`src/rtl/mod5_pkg.sv`:
```
// Shared types and residue arithmetic for the divisible-by-5 serial transmitter.
// MOD5_TX_CHECK_ERR_EN (optional define) enables the output self-check in mod5_check_tx.
package mod5_pkg;

  localparam int MOD5_CHECK_BITS = 3;

  typedef enum logic [1:0] {
    IDLE  = 2'd0,
    DATA  = 2'd1,
    CHECK = 2'd2
  } mod5_tx_state_t;

  // One step of the running residue: (2r + b) mod 5, with r already in 0..4.
  function automatic logic [2:0] mod5_step(input logic [2:0] r, input logic b);
    logic [3:0] t;
    t = {r, b};
    if (t >= 4'd5) t = t - 4'd5;
    return t[2:0];
  endfunction

  // Check field c = 2r mod 5, so that (word * 8 + c) is a multiple of 5.
  function automatic logic [2:0] mod5_check(input logic [2:0] r);
    logic [2:0] c;
    case (r)
      3'd0:    c = 3'd0;
      3'd1:    c = 3'd2;
      3'd2:    c = 3'd4;
      3'd3:    c = 3'd1;
      3'd4:    c = 3'd3;
      default: c = 3'd0;
    endcase
    return c;
  endfunction

endpackage

```
`src/rtl/mod5_stream_monitor.sv`:
```
// Shadow divisible-by-5 tracker over a serial stream; err is sticky once a frame
// ends (last=1) with a non-zero residue. Cleared only by reset.
module mod5_stream_monitor
  import mod5_pkg::*;
(
  input  logic clk,
  input  logic reset,
  input  logic data_bit,
  input  logic last,
  output logic err
);

  logic [2:0] s;
  logic [2:0] s_next;
  logic       err_q;
  logic       fault_now;

  assign s_next    = mod5_step(s, data_bit);
  assign fault_now = !reset && last && (s_next != 3'd0);
  // Flag already in the offending last-bit cycle, then hold it.
  assign err       = err_q | fault_now;

  always_ff @(posedge clk) begin
    if (reset) begin
      s     <= 3'd0;
      err_q <= 1'b0;
    end else begin
      s <= s_next;
      if (fault_now) err_q <= 1'b1;
    end
  end

endmodule

```
`src/rtl/mod5_check_tx.sv`:
```
// Word-to-serial transmitter: payload MSB-first followed by a 3-bit check field that
// makes each frame a multiple of 5. MOD5_TX_CHECK_ERR_EN adds the chk_err self-check.
//
// Handshake: a word is taken on a rising edge where din_valid && din_ready; din_ready is
// combinational, low in reset and in DATA, high in IDLE and while the last check bit is out.
module mod5_check_tx
  import mod5_pkg::*;
#(
  parameter int DATA_WIDTH = 8
) (
  input  logic                  clk,
  input  logic                  reset,
  input  logic [DATA_WIDTH-1:0] din,
  input  logic                  din_valid,
  output logic                  din_ready,
  output logic                  dout,
  output logic                  dout_valid,
  output logic                  dout_last,
  output mod5_tx_state_t        dbg_state
`ifdef MOD5_TX_CHECK_ERR_EN
  ,
  output logic                  chk_err
`endif
);

  localparam int FRAME_LEN = DATA_WIDTH + MOD5_CHECK_BITS;
  localparam int CNT_W     = $clog2(FRAME_LEN);
  localparam logic [CNT_W-1:0] LAST_DATA = CNT_W'(DATA_WIDTH - 1);
  localparam logic [CNT_W-1:0] PRE_LAST  = CNT_W'(FRAME_LEN - 2);
  localparam logic [CNT_W-1:0] LAST_BIT  = CNT_W'(FRAME_LEN - 1);

  mod5_tx_state_t        state;
  logic [DATA_WIDTH-1:0] word;
  logic [CNT_W-1:0]      cnt;
  logic [2:0]            res;
  logic [2:0]            chk;
  logic [2:0]            chk_val;
  logic                  accept;

  // cnt is the index within the frame of the bit currently on dout.
  assign din_ready = !reset && ((state == IDLE) || ((state == CHECK) && (cnt == LAST_BIT)));
  assign accept    = din_valid && din_ready;
  assign chk_val   = mod5_check(res);
  assign dbg_state = state;

  always_ff @(posedge clk) begin
    if (reset) begin
      state      <= IDLE;
      word       <= '0;
      cnt        <= '0;
      res        <= 3'd0;
      chk        <= 3'd0;
      dout       <= 1'b0;
      dout_valid <= 1'b0;
      dout_last  <= 1'b0;
    end else if (accept) begin
      // MSB goes out right away; residue restarts from this bit alone.
      state      <= DATA;
      word       <= din << 1;
      cnt        <= '0;
      res        <= mod5_step(3'd0, din[DATA_WIDTH-1]);
      chk        <= 3'd0;
      dout       <= din[DATA_WIDTH-1];
      dout_valid <= 1'b1;
      dout_last  <= 1'b0;
    end else begin
      case (state)
        IDLE: begin
          dout       <= 1'b0;
          dout_valid <= 1'b0;
          dout_last  <= 1'b0;
        end
        DATA: begin
          cnt <= cnt + CNT_W'(1);
          if (cnt == LAST_DATA) begin
            state     <= CHECK;
            dout      <= chk_val[2];
            chk       <= {chk_val[1:0], 1'b0};
            dout_last <= 1'b0;
          end else begin
            word <= word << 1;
            res  <= mod5_step(res, word[DATA_WIDTH-1]);
            dout <= word[DATA_WIDTH-1];
          end
        end
        CHECK: begin
          if (cnt == LAST_BIT) begin
            state      <= IDLE;
            cnt        <= '0;
            res        <= 3'd0;
            dout       <= 1'b0;
            dout_valid <= 1'b0;
            dout_last  <= 1'b0;
          end else begin
            cnt       <= cnt + CNT_W'(1);
            dout      <= chk[2];
            chk       <= {chk[1:0], 1'b0};
            dout_last <= (cnt == PRE_LAST);
          end
        end
        default: begin
          state      <= IDLE;
          cnt        <= '0;
          dout       <= 1'b0;
          dout_valid <= 1'b0;
          dout_last  <= 1'b0;
        end
      endcase
    end
  end

`ifdef MOD5_TX_CHECK_ERR_EN
  mod5_stream_monitor u_monitor (
    .clk      (clk),
    .reset    (reset),
    .data_bit (dout),
    .last     (dout_last),
    .err      (chk_err)
  );
`endif

endmodule
```
`config.mk`:
```
export PLATFORM = ihp-sg13g2
export DESIGN_NAME = mod5_check_tx
export DESIGN_NICKNAME = d
export VERILOG_FILES = /design/src/rtl/mod5_pkg.sv /design/src/rtl/mod5_stream_monitor.sv /design/src/rtl/mod5_check_tx.sv
export SDC_FILE = /design/constraint.sdc
export NUM_CORES = 1
export LEC_CHECK = 0
export ABC_AREA = 1
export ABC_CLOCK_PERIOD_IN_PS = 900
export BUFFER_PORTS_ARGS = -buffer_cell sg13g2_buf_2
export CAP_MARGIN = 5
export CORE_UTILIZATION = 47
export DETAILED_ROUTE_END_ITERATION = 6
export PLACE_DENSITY = 0.71
export SLEW_MARGIN = 10
export SYNTH_ARGS = -nofsm -noshare
export SYNTH_HDL_FRONTEND = slang
export SYNTH_HIERARCHICAL = 1
export SYNTH_SLANG_ARGS = --single-unit
```
`constraint.sdc`:
```
create_clock -name clk -period 0.9 [get_ports clk]
set_input_delay 0.045 -clock clk [delete_from_list [all_inputs] [get_ports clk]]
set_output_delay 0.045 -clock clk [all_outputs]
set_load 0.02 [all_outputs]
```
==> load_flow_metrics.sql, run 1 <==
INSERT INTO impl_metrics (metric_group, metric, value, unit) VALUES
('run_status', 'outcome', 'complete, but fails checks', ''),
('run_status', 'violations', 'setup timing', ''),
('worst_hold_path', 'min-delay-path-class', 'primary input to flop', ''),
('clock_tree', 'h-tree-depth', '2', ''),
('worst_hold_path', 'worstHoldStart', 'din[0]', ''),
('yosys', 'dominantRegCellSynth', 'sg13g2_dfrbpq_1', ''),
('die', 'dieHeight', '103', 'µm'),
('route', 'router_iterations_before_antenna_repair', '4', ''),
('timing', 'finalHoldViolations', '0', ''),
('timing', 'setup_viol', '19', ''),
('clock_tree', 'worstSkewPairLatency', '0.20', 'ns'),
('finish', 'final_nets', '257', ''),
('die', 'die_area', '10600', 'µm²'),
('timing', 'tightest_slew', '0.206', 'ns'),
('pwr', 'post-layout-total-power', '1.89', 'mW'),
('run', 'max_cap_violations', '0', ''),
('timing', 'max-slew-margin-rel', '91.8', '%'),
('timing', 'fin_crit', '1.06', 'ns'),
('die', 'floorplan.rows', '17', ''),
('route', 'drtAntennaViolNets', '0', ''),
('yosys', 'most_frequently_used_cell_type_in_the_post_synthesis_netlist', 'sg13g2_nand2_1', ''),
('global_route', 'busiest_layer', 'Metal2', ''),
('clock_tree', 'tritoncts_clock_tree', 'done', ''),
('placed_design', 'port-buffer-count', '16', ''),
('global_route', 'metal4_usage', '0.322', '%'),
('global_route', 'groute.layer.metal3.usage', '8.42', '%'),
('route', 'routed_wire_length_per_instance', '17.2', 'µm'),
('finish', 'post_route_cells_drive_above_1_share', '30.8', '%'),
('yosys', 'syn_area', '2170', 'µm²'),
('yosys', 'synthTopCellsByArea', 'sg13g2_dfrbpq_1 (47%), sg13g2_nand2_1 (9.7%), sg13g2_nor2_1 (9.0%)', ''),
('die', 'num_io_pins', '17', ''),
('placed_design', 'number_of_placed_instances_with_taps_included', '230', ''),
('pwr', 'max-vdd-ir-drop', '4810', 'µV'),
('clock_tree', 'worst_setup_hold_path_clk_slew', '0.07', 'ns'),
('clock_tree', 'clock_sink_count', '21', ''),
('timing', 'layout_setup_ws', '-0.157', 'ns'),
('setup_path', 'cp_startpoint', 'dbg_state[0]', ''),
('setup_path', 'path_class', 'flop to flop', ''),
('route', 'drt-vias-per-instance', '5.19', ''),
('route', 'vias', '1283', ''),
('route', 'drtIter0Drc', '124', ''),
('finish', 'area.growth.synth_to_final', '38.3', '%'),
('clock_tree', 'cts_inserted_buffers', '5', ''),
('yosys', 'post_synth.cell_area_avg', '13.5', 'µm²'),
('global_route', 'grt_pass1_vias', '1269', ''),
('die', 'die_width', '103', 'µm'),
('clock_tree', 'cts.path.max_buffers', '2', ''),
('timing', 'final_count_of_pins_violating_max_slew', '0', ''),
('finish', 'insertedDiodeCount', '0', ''),
('die', 'tap_cells', '0', ''),
('setup_path', 'timing.critical_path.from_type', 'flop', ''),
('yosys', 'synth_top_cells_by_count', 'sg13g2_nand2_1 (29), sg13g2_nor2_1 (27), sg13g2_dfrbpq_1 (21)', ''),
('die', 'core_outline_area', '4350', 'µm²'),
('placed_design', 'dp_hpwl', '2940', 'µm'),
('setup_path', 'critPathMaxFanout', '4', ''),
('global_route', 'number_of_antenna_violations_at_the_first_check_in_global_routing', '0', ''),
('route', 'finalWirelength', '4250', 'µm'),
('die', 'initial_core_util', '49.9', '%'),
('setup_path', 'worst_ep_required_time', '1.00', 'ns'),
('yosys', 'synth.yosys.seq_area_share', '47.4', '%'),
('clock_tree', 'ctsHoldBuffers', '0', ''),
('global_route', 'globalRouteOverflowTotal', '0', ''),
('finish', 'final.fill_count', '229', ''),
('global_route', 'metal2_usage', '15.3', '%'),
('setup_path', 'cp-end-kind', 'flop', ''),
('timing', 'max_clock_freq', '0.946', 'GHz'),
('timing', 'clock-skew-final', '0.0103', 'ns'),
('finish', 'final_non_filler_cell_area', '3000', 'µm²'),
('pwr', 'power.density_cell_area', '630', 'nW/µm²'),
('timing', 'grt_setup_unrepaired', 'true', ''),
('setup_path', 'critPathArrivalTime', '1.16', 'ns');
==> placed cells by master (no fill, tap or decap), types with 2 or more instances in the layout <==
master,synthesis,layout
sg13g2_buf_1,1,36
sg13g2_buf_2,1,27
sg13g2_nor2_1,27,22
sg13g2_nand2_1,29,21
sg13g2_tiehi,1,21
sg13g2_inv_1,19,18
sg13g2_dfrbpq_1,21,15
sg13g2_nand2_2,6,14
sg13g2_o21ai_1,9,9
sg13g2_nor2_2,3,8
sg13g2_a21oi_2,0,8
sg13g2_nand3_1,7,7
sg13g2_a21oi_1,15,7
sg13g2_inv_2,2,6
sg13g2_dfrbpq_2,0,6
sg13g2_nor2b_1,4,4
sg13g2_a22oi_1,3,3
sg13g2_buf_8,0,3
sg13g2_xnor2_1,2,2
sg13g2_nor3_2,0,2
sg13g2_nor3_1,4,2
==> path summary, 6_finish.rpt <==
check	to	depth (start not counted)
max reg2reg	res[1]	8
max	res[1]	8
min reg2reg	dout_valid	2
min	word[1]	3
==> where the power goes <==
part           switching [mW]  internal [mW]
clock                   0.211          0.121
sequential             0.0170           1.30
combinational           0.139          0.102
==> critical path, stage by stage, from the launching register on <==
cell             delay, ns
sg13g2_dfrbpq_2       0.22
sg13g2_inv_2          0.05
sg13g2_nor2_2         0.09
sg13g2_inv_1          0.06
sg13g2_nand2_1        0.06
sg13g2_nand3_1        0.21
sg13g2_buf_2          0.14
sg13g2_a21oi_1        0.07
sg13g2_nor3_1         0.05
==> stage by stage <==
step	setup WS, ns	util (%)	TNS [ns]
after floorplan	0.00542	-	0
after global placement	-0.0927	62.8	-0.995
after detailed placement	-0.104	62.8	-1.29
after CTS	-0.119	66.6	-1.74
after global routing	-0.254	69.0	-4.10
final	-0.157	69.0	-2.15
==> cell type report <==
class / count / area (µm²) / share of cell area [%]
Clock inverter: 3 / 16.3 / 0.544
Sequential cell: 21 / 1040 / 34.6
Inverter: 22 / 136 / 4.53
Multi-Input combinational cell: 114 / 1080 / 36.0
Clock buffer: 5 / 45.4 / 1.51
Timing Repair Buffer: 61 / 532 / 17.7
Tie cell: 21 / 152 / 5.08
==> state kept, by name, indices dropped and copies added, names as in the netlist <==
signal      count
cnt             4
dout            1
chk             2
dout_last       1
res             3
word            7
dbg_state       2
dout_valid      1
==> logic make-up after synthesis <==
| logic type | Yosys count | share of synthesized area [%] |
|---|---|---|
| AND/OR/NAND/NOR | 84 | 31.4 |
| AO/OA/AOI/OAI | 28 | 12.2 |
| buffers and inverters | 25 | 7.36 |
| flip-flops | 21 | 47.4 |
| XOR/XNOR | 2 | 1.34 |
| other | 1 | 0.334 |
==> per-layer routing <==
layer,routed length (µm),part of all wire (%)
Metal5,0,0
Metal4,208,4.9
Metal3,1660,39
Metal2,2380,56
==> repair_timing <==
item | 4_1_cts | 5_1_grt
endpoints found under the hold margin | 0 | 0
setup buffers | 5 | 5
pin swaps | 10 | 8
cloned | 0 | 0
resized for setup | 15 | 21
setup endpoints to repair | 21 | 22
Power figures use the tool's default switching activity.
==> run 2: changes to the inputs <==
RECOVER_POWER = 25   (was unset)
SYNTH_HIERARCHICAL = unset   (was 1)
==> run 2 against run 1 <==
  * The run still ends with setup timing unresolved
  * Routed wire length is essentially flat
  * Synthesized area is the same
  * Final area is essentially flat
  * Critical endpoint unchanged
  * Global-route usage is the same
  * Worst hold slack is the same
  * Sequential cell count is the same
  * Non-clock buffer count is the same
  * Clock skew is the same
==> load_flow_metrics.sql, run 2 <==
INSERT INTO impl_metrics (metric_group, metric, value, unit) VALUES
('yosys', 'postSynthCellCount', '161', ''),
('route', 'drcViolationCount', '0', ''),
('yosys', 'synthTopCellsByArea', 'sg13g2_dfrbpq_1 (47%), sg13g2_nand2_1 (9.7%), sg13g2_nor2_1 (9.0%)', ''),
('timing', 'tightest_slew', '0.206', 'ns'),
('finish', 'insertedDiodeCount', '0', ''),
('setup_path', 'cpMaxStageDelayCell', 'sg13g2_dfrbpq_2', ''),
('die', 'floorplan.rows', '17', ''),
('clock_tree', 'cts_inserted_buffers', '5', ''),
('yosys', 'post_synthesis_register_bit_count', '21', ''),
('finish', 'final_cell_mix', 'sg13g2_buf_1 (37), sg13g2_buf_2 (26), sg13g2_nor2_1 (22)', ''),
('yosys', 'most_frequently_used_cell_type_in_the_post_synthesis_netlist', 'sg13g2_nand2_1', ''),
('finish', 'final_nets', '257', ''),
('yosys', 'synthDominantCellAreaShare', '47.4', '%'),
('timing', 'fin_crit_sh', '117', '%'),
('pwr', 'leakage', '96.4', 'nW'),
('timing', 'fin_crit', '1.06', 'ns'),
('clock_tree', 'tritoncts_clock_tree', 'done', ''),
('timing', 'final_count_of_pins_violating_max_slew', '0', ''),
('setup_path', 'cp_cell_instances', 'inv_2, nor2_2, inv_1, nand2_1, nand3_1, buf_2, a21oi_1, nor3_1', ''),
('worst_hold_path', 'min-delay-path-class', 'primary input to flop', ''),
('clock_tree', 'worst_setup_hold_path_clk_slew', '0.07', 'ns'),
('global_route', 'number_of_antenna_violations_at_the_first_check_in_global_routing', '0', ''),
('timing', 'setup_viol', '19', ''),
('finish', 'ff_latch_area', '1040', 'µm²'),
('yosys', 'post_synth.cell_area_avg', '13.5', 'µm²'),
('pwr', 'power.density_cell_area', '630', 'nW/µm²'),
('timing', 'tns', '-2.15', 'ns'),
('placed_design', 'pre_cts_ws', '-0.104', 'ns'),
('route', 'routed_wire_length_per_instance', '17.2', 'µm'),
('finish', 'area.growth.synth_to_final', '38.2', '%'),
('setup_path', 'max_stage_delay', '0.22', 'ns'),
('clock_tree', 'clock_sink_count', '21', ''),
('clock_tree', 'cts.path.max_buffers', '2', ''),
('timing', 'fanout_violations', '0', ''),
('timing', 'layout_setup_ws', '-0.157', 'ns'),
('route', 'drtIter0Drc', '124', ''),
('die', 'core_outline_area', '4350', 'µm²'),
('clock_tree', 'h-tree-depth', '2', ''),
('yosys', 'synth.yosys.seq_area_share', '47.4', '%'),
('finish', 'final.fill_count', '230', ''),
('placed_design', 'port-buffer-count', '16', ''),
('finish', 'multi_input_area', '1080', 'µm²'),
('setup_path', 'timing.critical_path.from_type', 'flop', ''),
('clock_tree', 'worstSkewPairLatency', '0.20', 'ns'),
('yosys', 'syn_area', '2170', 'µm²'),
('pwr', 'post-layout-total-power', '1.89', 'mW'),
('die', 'die_area', '10600', 'µm²'),
('yosys', 'synth_cell_types', '24', ''),
('timing', 'finalHoldWorstSlack', '0.0234', 'ns'),
('finish', 'layout_top_registers', 'word: 7 flops, cnt: 4 flops, res: 3 flops', ''),
('route', 'vias', '1283', ''),
('clock_tree', 'clock_tree.root_cell', 'sg13g2_buf_2', ''),
('route', 'drtAntennaViolNets', '0', ''),
('route', 'router_iterations_before_antenna_repair', '4', ''),
('finish', 'largest_reg_flops', '7', ''),
('finish', 'post_route_cells_drive_above_1_share', '30.4', '%'),
('timing', 'grt_setup_unrepaired', 'true', ''),
('finish', 'mostFrequentLayoutCell', 'sg13g2_buf_1', ''),
('run_status', 'violations', 'setup timing', ''),
('placed_design', 'dp_hpwl', '2940', 'µm'),
('global_route', 'grt_pass1_wl', '6800', 'µm'),
('yosys', 'synth_largest_area_cell', 'sg13g2_dfrbpq_1', ''),
('run_status', 'outcome', 'complete, but fails checks', ''),
('setup_path', 'cp-end-kind', 'flop', ''),
('timing', 'max_clock_freq', '0.946', 'GHz'),
('die', 'dieHeight', '103', 'µm'),
('yosys', 'dominantRegCellSynth', 'sg13g2_dfrbpq_1', ''),
('pwr', 'max-vdd-ir-drop', '4810', 'µV'),
('die', 'tap_cells', '0', ''),
('run', 'max_cap_violations', '0', ''),
('setup_path', 'critPathMaxFanout', '4', ''),
('die', 'initial_core_util', '49.9', '%'),
('setup_path', 'path_class', 'flop to flop', ''),
('timing', 'clock-skew-final', '0.0103', 'ns'),
('placed_design', 'gp_congestion', '0.485', ''),
('die', 'die_width', '103', 'µm'),
('finish', 'largest-register', 'word', ''),
('global_route', 'globalRouteOverflowTotal', '0', ''),
('route', 'drt-vias-per-instance', '5.19', ''),
('timing', 'finalHoldViolations', '0', ''),
('global_route', 'grt_pass1_vias', '1269', ''),
('timing', 'max-slew-margin-rel', '91.8', '%'),
('die', 'num_io_pins', '17', ''),
('clock_tree', 'ctsHoldBuffers', '0', ''),
('yosys', 'synth_top_cells_by_count', 'sg13g2_nand2_1 (29), sg13g2_nor2_1 (27), sg13g2_dfrbpq_1 (21)', ''),
('global_route', 'grt_usage', '5.77', '%'),
('global_route', 'grt_start_max_net_pins', '9', ''),
('route', 'finalWirelength', '4250', 'µm'),
('yosys', 'synth_warnings', '1', ''),
('setup_path', 'worst_ep_required_time', '1.00', 'ns'),
('setup_path', 'critPathArrivalTime', '1.16', 'ns');
## run 2: routing by layer
layer	vias up	global-route usage, %	wire, µm
Metal1	672	-	-
Metal2	558	15.3	2380
Metal3	53	8.42	1660
Metal4	0	0.322	208
Metal5	-	0	0
## run 2: what timing repair did
item / 4_1_cts / 5_1_grt
pin swaps: 10 / 8
setup buffers: 5 / 5
gates resized for setup: 15 / 21
endpoints found under the setup margin: 21 / 22
## run 2: cell type report
class                      count  share of cell area (%)
clock buffer                   5                    1.51
multi-input combinational    114                    36.0
tie                           21                    5.08
sequential                    21                    34.7
inverter                      22                    4.54
timing repair buffer          61                    17.7
clock inverter                 3                   0.544
## run 2: worst paths after layout
kind	startpoint	end	slack, ns	depth (start not counted)
hold / removal	din[0]	word[1]	0.02	3
setup / recovery	dbg_state[0]	res[1]	-0.16	8
setup reg to reg	dbg_state[0]	res[1]	-0.16	8
hold reg to reg	dout_valid	dout_valid	0.31	2
## run 2: logic make-up (layout without fill, tap and decap cells)
group / count (synthesis) / in the layout / share of synthesized area (%)
AND/OR/NAND/NOR: 84 / 84 / 31.4
flip-flops: 21 / 21 / 47.4
buffers and inverters: 25 / 91 / 7.36
XOR/XNOR: 2 / 2 / 1.34
other: 1 / 21 / 0.334
AO/OA/AOI/OAI: 28 / 28 / 12.2
## run 2: power breakdown
part	total (mW)	internal [mW]	switching (mW)
Combinational	0.241	0.102	0.139
Sequential	1.32	1.30	0.0170
Clock	0.332	0.121	0.211
Total	1.89	1.52	0.367
## run 2: metrics by stage
stage                     cells  cell area [µm²]  util [%]
after floorplan             181             2320         -
after global placement      230             2730      62.8
after detailed placement    230             2730      62.8
after CTS                   243             2900      66.6
after global routing        247             3000      69.0
final                       247             3000      69.0
## run 2: critical path: cells and delay by family, from the launching register on
kind | cells | cell delay, ns
buffers and inverters | 3 | 0.25
AOI/OAI and AO/OA | 1 | 0.07
and+or+nand+nor | 4 | 0.41
DFF | 1 | 0.22
